## src/rtl/bf16_sub_pipe.sv

```systemverilog
// Three-stage pipelined bfloat16 subtractor c = a - b with valid/ready handshake and a pass-through tag.
// Rounds toward zero; subnormal operands and results are flushed to zero.
module bf16_sub_pipe #(
  parameter int E     = 8,
  parameter int M     = 7,
  parameter int TAG_W = 4
) (
  input  logic             clk,
  input  logic             rst,
  input  logic             valid_i,
  output logic             ready_o,
  input  logic [TAG_W-1:0] tag_i,
  input  logic             sa_i,
  input  logic [E-1:0]     ea_i,
  input  logic [M-1:0]     ma_i,
  input  logic             sb_i,
  input  logic [E-1:0]     eb_i,
  input  logic [M-1:0]     mb_i,
  output logic             valid_o,
  input  logic             ready_i,
  output logic [TAG_W-1:0] tag_o,
  output logic             s_o,
  output logic [E-1:0]     e_o,
  output logic [M-1:0]     m_o
);
  localparam int SW  = M + 4;  // hidden | mantissa | guard | round | sticky
  localparam int SHW = $clog2(SW + 2);
  localparam int PW  = 1 + E + M;
  localparam logic [E-1:0]  EMAX = '1;
  localparam logic [E-1:0]  EFIN = {{(E-1){1'b1}}, 1'b0};
  localparam logic [PW-1:0] QNAN = {1'b0, {E{1'b1}}, 1'b1, {(M-1){1'b0}}};

  logic en;
  assign en      = ~valid_o | ready_i;
  assign ready_o = en;

  logic           sb_eff, a_zero, b_zero, a_inf, b_inf, swap;
  logic           sx_c, sy_c;
  logic [E-1:0]   ex_c, ey_c, ediff_c;
  logic [M-1:0]   mx_c, my_c;
  logic [SHW-1:0] shamt_c;
  logic [SW-1:0]  sig_y_c, shifted_c, lost_mask_c, ay_c;
  logic           spec_c;
  logic [PW-1:0]  spec_val_c;

  always_comb begin
    sb_eff  = ~sb_i;
    a_zero  = (ea_i == '0);
    b_zero  = (eb_i == '0);
    a_inf   = (ea_i == EMAX);
    b_inf   = (eb_i == EMAX);
    swap    = (eb_i > ea_i) || ((eb_i == ea_i) && (mb_i > ma_i));
    sx_c    = swap ? sb_eff : sa_i;
    sy_c    = swap ? sa_i : sb_eff;
    ex_c    = swap ? eb_i : ea_i;
    ey_c    = swap ? ea_i : eb_i;
    mx_c    = swap ? mb_i : ma_i;
    my_c    = swap ? ma_i : mb_i;
    ediff_c = ex_c - ey_c;
    // Any shift past the field collapses to "everything is sticky".
    shamt_c     = (ediff_c > E'(SW)) ? SHW'(SW + 1) : ediff_c[SHW-1:0];
    sig_y_c     = {1'b1, my_c, 3'b000};
    shifted_c   = sig_y_c >> shamt_c;
    lost_mask_c = ~({SW{1'b1}} << shamt_c);
    ay_c        = {shifted_c[SW-1:1], shifted_c[0] | (|(sig_y_c & lost_mask_c))};

    spec_c     = 1'b1;
    spec_val_c = '0;
    if (a_inf && b_inf)
      spec_val_c = (sa_i == sb_i) ? QNAN : {sa_i, EMAX, {M{1'b0}}};
    else if (a_inf)
      spec_val_c = {sa_i, EMAX, {M{1'b0}}};
    else if (b_inf)
      spec_val_c = {sb_eff, EMAX, {M{1'b0}}};
    else if (a_zero && b_zero)
      spec_val_c = {sa_i & sb_eff, {(E+M){1'b0}}};
    else if (b_zero)
      spec_val_c = {sa_i, ea_i, ma_i};
    else if (a_zero)
      spec_val_c = {sb_eff, eb_i, mb_i};
    else
      spec_c = 1'b0;
  end

  logic             v1_reg, spec1_reg, sx1_reg, sy1_reg;
  logic [TAG_W-1:0] tag1_reg;
  logic [PW-1:0]    spec_val1_reg;
  logic [E-1:0]     ex1_reg;
  logic [M-1:0]     mx1_reg;
  logic [SW-1:0]    ay1_reg;

  logic [SW-1:0] sig_x_c;
  logic [SW:0]   sum_c;

  always_comb begin
    sig_x_c = {1'b1, mx1_reg, 3'b000};
    sum_c   = (sx1_reg ^ sy1_reg) ? ({1'b0, sig_x_c} - {1'b0, ay1_reg})
                                  : ({1'b0, sig_x_c} + {1'b0, ay1_reg});
  end

  logic             v2_reg, spec2_reg, s2_reg;
  logic [TAG_W-1:0] tag2_reg;
  logic [PW-1:0]    spec_val2_reg;
  logic [E-1:0]     e2_reg;
  logic [SW:0]      sum2_reg;

  logic          found_c;
  int            lz_c, exp_c;
  logic [SW-1:0] norm_c;
  logic [M-1:0]  m_c;
  logic [PW-1:0] res_c;

  always_comb begin
    found_c = 1'b0;
    lz_c    = 0;
    for (int i = SW - 1; i >= 0; i--) begin
      if (!found_c) begin
        if (sum2_reg[i]) found_c = 1'b1;
        else lz_c = lz_c + 1;
      end
    end
    norm_c = sum2_reg[SW-1:0] << lz_c;
    // Guard/round/sticky are simply dropped: truncation is round-toward-zero.
    if (sum2_reg[SW]) begin
      exp_c = int'(e2_reg) + 1;
      m_c   = M'(sum2_reg >> (SW - M));
    end else begin
      exp_c = int'(e2_reg) - lz_c;
      m_c   = M'(norm_c >> (SW - 1 - M));
    end
    if (spec2_reg)                  res_c = spec_val2_reg;
    else if (sum2_reg == '0)        res_c = '0;
    else if (exp_c <= 0)            res_c = {s2_reg, {(E+M){1'b0}}};
    else if (exp_c >= int'(EMAX))   res_c = {s2_reg, EFIN, {M{1'b1}}};
    else                            res_c = {s2_reg, E'(exp_c), m_c};
  end

  always_ff @(posedge clk) begin
    if (rst) begin
      v1_reg  <= 1'b0;
      v2_reg  <= 1'b0;
      valid_o <= 1'b0;
      tag_o   <= '0;
      s_o     <= 1'b0;
      e_o     <= '0;
      m_o     <= '0;
    end else if (en) begin
      v1_reg        <= valid_i;
      tag1_reg      <= tag_i;
      spec1_reg     <= spec_c;
      spec_val1_reg <= spec_val_c;
      sx1_reg       <= sx_c;
      sy1_reg       <= sy_c;
      ex1_reg       <= ex_c;
      mx1_reg       <= mx_c;
      ay1_reg       <= ay_c;

      v2_reg        <= v1_reg;
      tag2_reg      <= tag1_reg;
      spec2_reg     <= spec1_reg;
      spec_val2_reg <= spec_val1_reg;
      s2_reg        <= sx1_reg;
      e2_reg        <= ex1_reg;
      sum2_reg      <= sum_c;

      valid_o       <= v2_reg;
      tag_o         <= tag2_reg;
      {s_o, e_o, m_o} <= res_c;
    end
  end
endmodule

```

## config.mk

```make
export PLATFORM = ihp-sg13g2
export DESIGN_NAME = bf16_sub_pipe
export DESIGN_NICKNAME = d
export VERILOG_FILES = /design/src/rtl/bf16_sub_pipe.sv
export SDC_FILE = /design/constraint.sdc
export NUM_CORES = 1
export LEC_CHECK = 0
export ABC_CLOCK_PERIOD_IN_PS = 7000
export BUFFER_PORTS_ARGS = -buffer_cell sg13g2_buf_2
export CAP_MARGIN = 40
export CELL_PAD_IN_SITES_DETAIL_PLACEMENT = 0
export CELL_PAD_IN_SITES_GLOBAL_PLACEMENT = 1
export CORE_ASPECT_RATIO = 1.1
export CORE_MARGIN = 20
export CORE_UTILIZATION = 50
export CTS_CLUSTER_SIZE = 4
export DETAILED_ROUTE_END_ITERATION = 10
export PLACE_DENSITY = 0.86
export REMOVE_ABC_BUFFERS = 1
export SLEW_MARGIN = 20
export SYNTH_ARGS = -nofsm -noshare
export SYNTH_HDL_FRONTEND = slang
export SYNTH_SLANG_ARGS = --single-unit
export TNS_END_PERCENT = 10
```

## constraint.sdc

```tcl
create_clock -name clk -period 7 [get_ports clk]
set_clock_uncertainty 0.15 [all_clocks]
set_input_delay 1.4 -clock clk [delete_from_list [all_inputs] [get_ports clk]]
set_output_delay 1.4 -clock clk [all_outputs]
set_load 0.01 [all_outputs]
```

Word-level counts from Yosys, hierarchy flattened --
Index checks and enable logic that the tools add are counted.
Storage, ports and cells: logic and storage cells 129, register bits after elaboration 114, output and inout port bits 22
Cells by class: add/sub/neg operators 15, equality and inequality tests 4, reduce and logical (&&, ||, !) cells 10, multiplexer cells 62, $lt $le $gt $ge 5, shift-type cells 3, bitwise gates (word level) 9
Operators with widths (number):
- two-way mux 32 bit | 21
- adder 32 x 2 -> 32 bit, second input constant | 10
- two-way mux 16 bit | 9
- >= comparator 32 x 9 -> 1 bit, second input constant | 1
- less-or-equal comparator 32 x 1 -> 1 bit, second input constant | 1
- left shift 11 x 32 -> 10 bit | 1
- subtractor 9 x 32 -> 32 bit | 1
- two-way mux 15 bit | 2
- two-way mux 1 bit | 23
- two-way mux 7 bit | 3
- equality test 8 bit, second input constant | 2
- zero test 8 bit | 2
- two-way mux 8 bit | 2
- adder 11 x 11 -> 12 bit | 1
- zero test 12 bit | 1
- two-way mux 12 bit | 1
- subtractor 11 x 11 -> 12 bit | 1
- bitwise AND 11 bit | 1
- inverter 11 bit | 1
- OR reduction 11 bit | 1
- left shift 11 x 4 -> 11 bit, first input constant | 1
- right shift 11 x 4 -> 11 bit | 1
- adder 8 x 1 -> 9 bit, second input constant | 1
- equality test 8 bit | 1
- other kinds (14) | 19

Logic depth before layout (Yosys ltp) --
Gate-level depths: netlist (run 1).
word-level depth 38, mapped depth 18, gate-level depth less buffers 12

Least setup slack after synthesis (run 1) --
No wires, ideal clock.
path kind input to register, start in ea_i[5], end reg ay1_reg[4], arrival 3318 ps, setup slack 3413 ps, path buffers 2, cell stages on the path 14, setup time 119 ps, path through buf_4 -> xor2_1 -> nor4_1 -> and2_1 -> a221oi_1 -> a22oi_1 -> buf_4 -> mux2_1 -> xnor2_1 -> nor4_2 -> mux2_1 -> nand2_2 -> nand3_1 -> a21o_1
On the way: longest elaborated chain between the ends 8, elaborated cells between the ends (all ways) 11
Ends and longest elaborated chain:
- start: declaration | RTL line 14 | input logic [E-1:0] ea_i,
- branches (longest 7 deep; another with > comparator 8 bit)
- right shift 11 x 4 -> 11 bit * | RTL line 63 | shifted_c = sig_y_c >> shamt_c;
- end signal: assignment | RTL line 156 | ay1_reg <= ay_c;
- end: declaration | RTL line 90 | logic [SW-1:0] ay1_reg;
Every way passes the cells marked *. A chain may end at the register's enable or synchronous reset.

Worst setup path in the final report (run 1) --
start in eb_i[2], end reg ay1_reg[2]
On the way: longest elaborated chain between the ends 8, elaborated cells between the ends (all ways) 11
Ends and longest elaborated chain:
- start: declaration | RTL line 17 | input logic [E-1:0] eb_i,
- branches (longest 7 deep; another with > comparator 8 bit)
- right shift 11 x 4 -> 11 bit * | RTL line 63
Marked as above.

==> out/summary.txt, run 1 <==
CTS tree -> built
Largest net degree at the start of global routing -> 17
Mapped Area -> 15,100 µm²
Lkg Pwr -> 835 nW
Starting Density -> 0.513
Worst path required time -> 7080 ps
Post-CTS Setup Bufs -> 0
R2R cell count -> 12
Vias in the first global route -> 7,793
Worst-path clk slew -> 20 ps
Final wirelength -> 31,100 µm
IO Port Bufs -> 61
Design area -> 17,500 µm²
H-tree levels -> 5
Gpl congestion -> 0.521
CP delay by family, top -> compound AO/OA/AOI/OAI gates
Power Dens Cells -> 145 nW/µm²
Via count -> 7,652
RSZ-0062 raised after global routing -> false
Area of the die -> 45,600 µm²
Yosys top cell by area -> dfrbpq_1
CP bufs+invs -> 3
Most used routing layer -> Metal2
# diodes -> 0
Outcome -> finished, violations left
Hold Buf Count CTS -> 0
Metal4 usage -> 0.00239
Deepest clock path buffer count -> 3
R2R Setup Slk -> 4030 ps
ANT nets after route -> 0
Metal2 WL -> 16,600 µm
CP cell instances -> buf_2 -> buf_1 -> nand2b_1 -> o21ai_1 -> o21ai_1 -> a221oi_1 -> a22oi_1 -> buf_1 -> xnor2_1 -> mux2_1 -> a221oi_1 -> and2_1 -> nand2_1 -> or2_1 -> o21ai_1
Hold path endpoint -> e2_reg[2]$_DFFE_PP_
CP Launch Type -> input port
Area grow syn2layout -> 16.0%
Initial antenna violation count -> 0
Final nets -> 1,280
Gr ovfl total -> 0
Most common cell in the netlist -> o21ai_1
GR Util Metal2 -> 0.237
DR vias/cell -> 6.11
Netlist cell types -> 37
CTS buffer count -> 49
Post-detail-place hpwl -> 23,900 µm
Violated checks -> fanout limit
Die Wd -> 205 µm
Hold Vio Cnt, Final -> 0
R2R Path End -> e_o[0]$_SDFFE_PP0P_
Slowest stage cell, crit path -> a221oi_1
Gr usage total -> 0.0919
Final worst-path cycle share -> 0.570
Tap Cells -> 0
Synth cell count leaders -> o21ai_1 (143), dfrbpq_1 (114), nand2_1 (113), a21oi_1 (72)
Slew margin rel. -> 0.786
Clock sink total -> 114
First-iteration detailed-routing DRC count -> 378
Cell mode on critical path -> o21ai_1
Metal3 Use GR -> 0.140
Top post-synthesis cells by area -> dfrbpq_1 (37%), o21ai_1 (8.6%), mux2_1 (8.0%), nand2_1 (5.4%), a21oi_1 (4.3%)
Max frequency -> 251 MHz
Setup CP Type -> input port to register
Reg2reg start -> sum2_reg[8]$_DFFE_PP_
TNS Setup -> 0 ps
CP arrival -> 4070 ps
Root buffer cell -> buf_8
Hold-critical path depth -> 2
Synth top area share -> 0.371
Worst min path class -> register to register
First-pass GRT wire length -> 49,100 µm
Ys flop type -> dfrbpq_1
Crit path time final -> 3990 ps
WL/cell -> 24.8 µm
Part of the Yosys area used for sequential elements -> 0.371
Post_cts resized -> 0
Drt first pass iters -> 4
Worst-Skew Late Latency -> 370 ps
Placed cell area -> 15,900 µm²
CP endpoint kind -> register
CORE AREA -> 29,300 µm²
I/O pin count -> 62
Synth Warn # -> 1
Rows -> 47
Share of post-route cells with drive strength above 1 -> 0.0982
Worst IR Drop VDD -> 1980 µV
Die H -> 222 µm
Slew Limit Fails -> 0
Crit-path max cell delay -> 430 ps
Number of synthesized register bits -> 114
Cells after Synth -> 1,063
Setup violators final -> 0
WHS -> 134 ps
Actual slew at the worst max-slew pin -> 535 ps
Max-fanout violation count -> 1
Syn Area/Cell -> 14.2 µm²
DRC -> 0
CP Max Fanout -> 8
Wire length on Metal4 -> 1130 µm
Max-Cap Viols -> 0
Worst hold start -> ex1_reg[2]$_DFFE_PP_
Metal3 WL -> 13,400 µm
through the flow:
| step | util | power, mW | std cells | worst slack (ps) |
|---|---|---|---|---|
| after floorplan | - | 1.42 | 1068 | 2250 |
| after global placement | 0.542 | 1.57 | 1189 | 2800 |
| after detailed placement | 0.542 | 1.57 | 1189 | 2720 |
| after CTS | 0.596 | 2.53 | 1252 | 3100 |
| after global routing | 0.596 | 2.64 | 1252 | 2850 |
| final | 0.596 | 2.53 | 1252 | 3010 |
kinds of logic after synthesis:
kind of cell,synth area share
simple gates,0.215
compound gates,0.207
buf+inv,0.0825
xor+xnor,0.0414
flops,0.371
mux,0.0820
other cells,0.000482
final cells by class:
class                      count  area, µm²
clock buffer                  49       1500
timing repair buffer         121        989
fill                        1637      11900
inverter                      49        267
multi-input combinational    791       8230
tie                          114        827
sequential                   114       5580
clock inverter                14       76.2
layer usage:
metal	vias to the layer above	share of wire
Metal1	4041	-
Metal5	-	0
Metal4	0	0.036
Metal2	3453	0.53
Metal3	158	0.43
tightest hold or removal path: stages (launching register included):
cell      delay (ps)
dfrbpq_1         170
nand2_1           40
o21ai_1           40
cells in the final DEF (no fill, tap or decap), drive strengths merged, types with 30 or more instances in the layout:
master / n
nor2: 73
tiehi: 114
a21oi: 73
dfrbpq: 114
a22oi: 46
o21ai: 143
nand2b: 30
buf: 170
nand2: 114
inv: 63
mux2: 66
worst max-delay path by stage:
stage	from	end	slack (ps)	cells after the start
floorplan	ea_i[5]	ay1_reg[1]$_DFFE_PP_	2250	12
global placement	eb_i[2]	ay1_reg[3]$_SDFFCE_PP0P_	2800	15
detailed placement	eb_i[2]	ay1_reg[4]$_SDFFCE_PP0P_	2720	15
CTS	eb_i[2]	ay1_reg[4]$_SDFFCE_PP0P_	3100	15
global route	eb_i[2]	ay1_reg[2]$_DFFE_PP_	2850	17
finish	eb_i[2]	ay1_reg[2]$_DFFE_PP_	3010	15
power breakdown:
part           switching, mW  internal (mW)
clock                  0.273          0.682
combinational          0.290          0.216
sequential            0.0616           1.00
total                  0.625           1.90
Note: power is estimated with default switching activity, not from simulation.
==> inputs of run 2 (changes only) <==
--- a/config.mk
+++ b/config.mk
@@ -5,17 +5,17 @@
 export SDC_FILE = /design/constraint.sdc
 export NUM_CORES = 1
 export LEC_CHECK = 0
-export ABC_CLOCK_PERIOD_IN_PS = 7000
+export ABC_CLOCK_PERIOD_IN_PS = 3900
 export BUFFER_PORTS_ARGS = -buffer_cell sg13g2_buf_2
 export CAP_MARGIN = 40
 export CELL_PAD_IN_SITES_DETAIL_PLACEMENT = 0
 export CELL_PAD_IN_SITES_GLOBAL_PLACEMENT = 1
 export CORE_ASPECT_RATIO = 1.1
 export CORE_MARGIN = 20
-export CORE_UTILIZATION = 50
+export CORE_UTILIZATION = 49
 export CTS_CLUSTER_SIZE = 4
 export DETAILED_ROUTE_END_ITERATION = 10
-export PLACE_DENSITY = 0.86
+export PLACE_DENSITY = 0.84
 export REMOVE_ABC_BUFFERS = 1
 export SLEW_MARGIN = 20
 export SYNTH_ARGS = -nofsm -noshare
==> constraint.sdc (replaced) <==
create_clock -name clk -period 3.9 [get_ports clk]
set_clock_uncertainty 0.15 [all_clocks]
set_input_delay 0.78 -clock clk [delete_from_list [all_inputs] [get_ports clk]]
set_output_delay 0.78 -clock clk [all_outputs]
set_load 0.01 [all_outputs]
==> run 2 against run 1 <==
Against the previous run:
- critical endpoint is now ay1_reg[4]$_SDFFCE_PP0P_
- setup slack got worse by 2300 ps
- flip-flop and latch count unchanged
- the run still ends with fanout limit unresolved
- final cell count increased by 0.24%
- first-iteration DRC count increased by 14%
- via count increased by 1.7%
- total power increased by 79%
- global-route usage decreased by 0.35 points
- clock-buffer cell count unchanged
- utilization decreased by 0.44 points
- cell area increased by 0.14%
- non-clock buffer count increased by 3
- hold slack about the same
==> out/summary.txt, run 2 (synthesis results as in run 1) <==
Deepest clock path buffer count -> 3 (unchanged)
Lkg Pwr -> 847 nW (was 835 nW)
Die Wd -> 207 µm (was 205 µm)
Final setup margin -> 745 ps (was 3010 ps)
I/O pin count -> 62 (unchanged)
Share of post-route cells with drive strength above 1 -> 0.0988 (was 0.0982)
Max-fanout violation count -> 1 (unchanged)
ANT nets after route -> 0 (unchanged)
CORE AREA -> 29,600 µm² (was 29,300 µm²)
Area of the die -> 46,400 µm² (was 45,600 µm²)
RSZ-0062 raised after global routing -> false (unchanged)
CP arrival -> 3250 ps (was 4070 ps)
Worst path required time -> 4000 ps (was 7080 ps)
Worst min path class -> register to register (unchanged)
Setup violators final -> 0 (unchanged)
IO Port Bufs -> 61 (unchanged)
Slew Limit Fails -> 0 (unchanged)
CP cell instances -> buf_2 -> nand2b_1 -> a21oi_2 -> o21ai_1 -> a221oi_1 -> a22oi_1 -> mux2_1 -> xnor2_1 -> nor4_2 -> mux2_1 -> nand2_2 -> nand3_1 -> a21o_1 (was buf_2 -> buf_1 -> nand2b_1 -> o21ai_1 -> o21ai_1 -> a221oi_1 -> a22oi_1 -> buf_1 -> xnor2_1 -> mux2_1 -> a221oi_1 -> and2_1 -> nand2_1 -> or2_1 -> o21ai_1)
Sequential power share -> 0.422 (about the same)
Crit-path max cell delay -> 380 ps (was 430 ps)
Final worst-path cycle share -> 0.809
Tap Cells -> 0 (unchanged)
DR vias/cell -> 6.20 (was 6.11)
Cell mode on critical path -> mux2_1 (was o21ai_1)
CP Launch Type -> input port (unchanged)
First-iteration detailed-routing DRC count -> 431 (was 378)
Metal3 WL -> 13,500 µm (was 13,400 µm)
DRC -> 0 (unchanged)
Drt first pass iters -> 4 (unchanged)
Final wirelength -> 30,700 µm (was 31,100 µm)
Worst-path clk slew -> 20 ps (about the same)
Slowest stage cell, crit path -> nor4_2 (was a221oi_1)
WL/cell -> 24.4 µm (was 24.8 µm)
Max frequency -> 317 MHz
CP Max Fanout -> 8 (unchanged)
H-tree levels -> 5 (unchanged)
Most frequent cells in the layout -> o21ai_1 (143), dfrbpq_1 (114), tiehi (114) (unchanged)
Metal2 WL -> 15,800 µm (was 16,600 µm)
Commonest non-fill, non-tap cell in the layout -> o21ai_1 (unchanged)
Gpl congestion -> 0.518 (was 0.521)
Max-Cap Viols -> 0 (unchanged)
Clk pwr share -> 0.377 (was 0.378)
Top sig layer -> Metal5 (was Metal4)
Wire length on Metal4 -> 1350 µm (was 1130 µm)
Slew margin rel. -> 0.793 (was 0.786)
CTS buffer count -> 49 (unchanged)
Core Util, Final -> 0.591 (was 0.596)
Dpl ws -> 396 ps (was 2720 ps)
Worst-Skew Late Latency -> 370 ps (about the same)
Power Dens Cells -> 259 nW/µm² (was 145 nW/µm²)
Violated checks -> fanout limit (unchanged)
Actual slew at the worst max-slew pin -> 518 ps (was 535 ps)
Pint -> 3.41 mW (was 1.90 mW)
Hold Vio Cnt, Final -> 0 (unchanged)
First-pass GRT wire length -> 48,400 µm (was 49,100 µm)
CP endpoint kind -> register (unchanged)
Final nets -> 1,283 (was 1,280)
Vias in the first global route -> 7,621 (was 7,793)
Gr usage total -> 0.0884 (was 0.0919)
Post_cts resized -> 0 (unchanged)
Root buffer cell -> buf_8 (unchanged)
Via count -> 7,781 (was 7,652)
Crit path time final -> 3150 ps
Switching share of total power -> 0.246 (was 0.247)
Starting Density -> 0.509 (was 0.513)
Area grow syn2layout -> 16.2% (was 16.0%)
Hold Buf Count CTS -> 0 (unchanged)
Initial antenna violation count -> 0 (unchanged)
Comb pwr share -> 0.201 (was 0.200)
Largest net degree at the start of global routing -> 17 (unchanged)
Net load switching power -> 1.11 mW (was 0.625 mW)
# diodes -> 0 (unchanged)
FILL cells -> 1,638 (was 1,637)
Post-detail-place hpwl -> 23,800 µm (was 23,900 µm)
Clock sink total -> 114 (unchanged)
Post-CTS Setup Bufs -> 0 (unchanged)
Die H -> 224 µm (was 222 µm)
CTS tree -> built (unchanged)
Rows -> 47 (unchanged)
Gr ovfl total -> 0 (unchanged)
Setup CP Type -> input port to register (unchanged)
Outcome -> finished, violations left (unchanged)
Worst IR Drop VDD -> 4110 µV (was 1980 µV)
[run 2: cell count changes in the layout (fill, tap and decap cells not counted)]
cell | previous run | this run
buf_1 | 60 | 62
buf_2 | 61 | 62
[run 2: final timing paths]
path | startpoint | slack (ps) | end | cells past startpoint
worst max-delay path | eb_i[0] | 750 | ay1_reg[4]$_SDFFCE_PP0P_ | 13
worst min-delay path | ay1_reg[3]$_SDFFCE_PP0P_ | 130 | ay1_reg[3]$_SDFFCE_PP0P_ | 2
worst max register to register | sum2_reg[3]$_DFFE_PP_ | 1000 | e_o[0]$_SDFFE_PP0P_ | 12
worst min register to register | ay1_reg[3]$_SDFFCE_PP0P_ | 130 | ay1_reg[3]$_SDFFCE_PP0P_ | 2
[run 2: power groups by stage]
stage / clock network, mW / registers (mW) / logic [mW]
2_1_floorplan: 0 / 1.91 / 0.645
3_3_place_gp: 0 / 1.92 / 0.900
3_5_place_dp: 0 / 1.92 / 0.904
4_1_cts: 1.73 / 1.91 / 0.908
5_1_grt: 1.79 / 1.93 / 1.01
6_report: 1.71 / 1.91 / 0.910
[run 2: final cells by class]
cell class / instances / area, µm² / area share
clock buffer: 49 / 1500 / 0.0860
clock inverter: 14 / 76.2 / 0.00435
tie: 114 / 827 / 0.0473
timing repair buffer: 124 / 1010 / 0.0579
multi-input combinational: 791 / 8230 / 0.470
sequential: 114 / 5580 / 0.319
inverter: 49 / 267 / 0.0152
[run 2: layer usage]
layer | vias up | global-route usage
Metal3 | 214 | 0.140
Metal1 | 4045 | -
Metal5 | - | 0
Metal2 | 3517 | 0.220
Metal4 | 5 | 0.000752
[run 2: worst max-delay path, delay by kind of cell]
kind	cells	cell delay (ps)
muxes	2	500
and+or+nand+nor	4	680
buffers and inverters	1	110
AOI/OAI and AO/OA	5	950
xor gates and xnor gates	1	240
[run 2: per-stage QoR]
| step | cell area (µm²) | instances | power (mW) | setup TNS, ps | hold slack (ps) |
|---|---|---|---|---|---|
| final | 17500 | 1255 | 4.53 | 0 | 133 |
| after global routing | 17500 | 1255 | 4.74 | 0 | 151 |
| after CTS | 17500 | 1255 | 4.55 | 0 | 137 |
| after detailed placement | 15900 | 1192 | 2.83 | 0 | 130 |
| after global placement | 15900 | 1192 | 2.82 | 0 | 126 |
| after floorplan | 14900 | 1068 | 2.55 | -1040 | 111 |
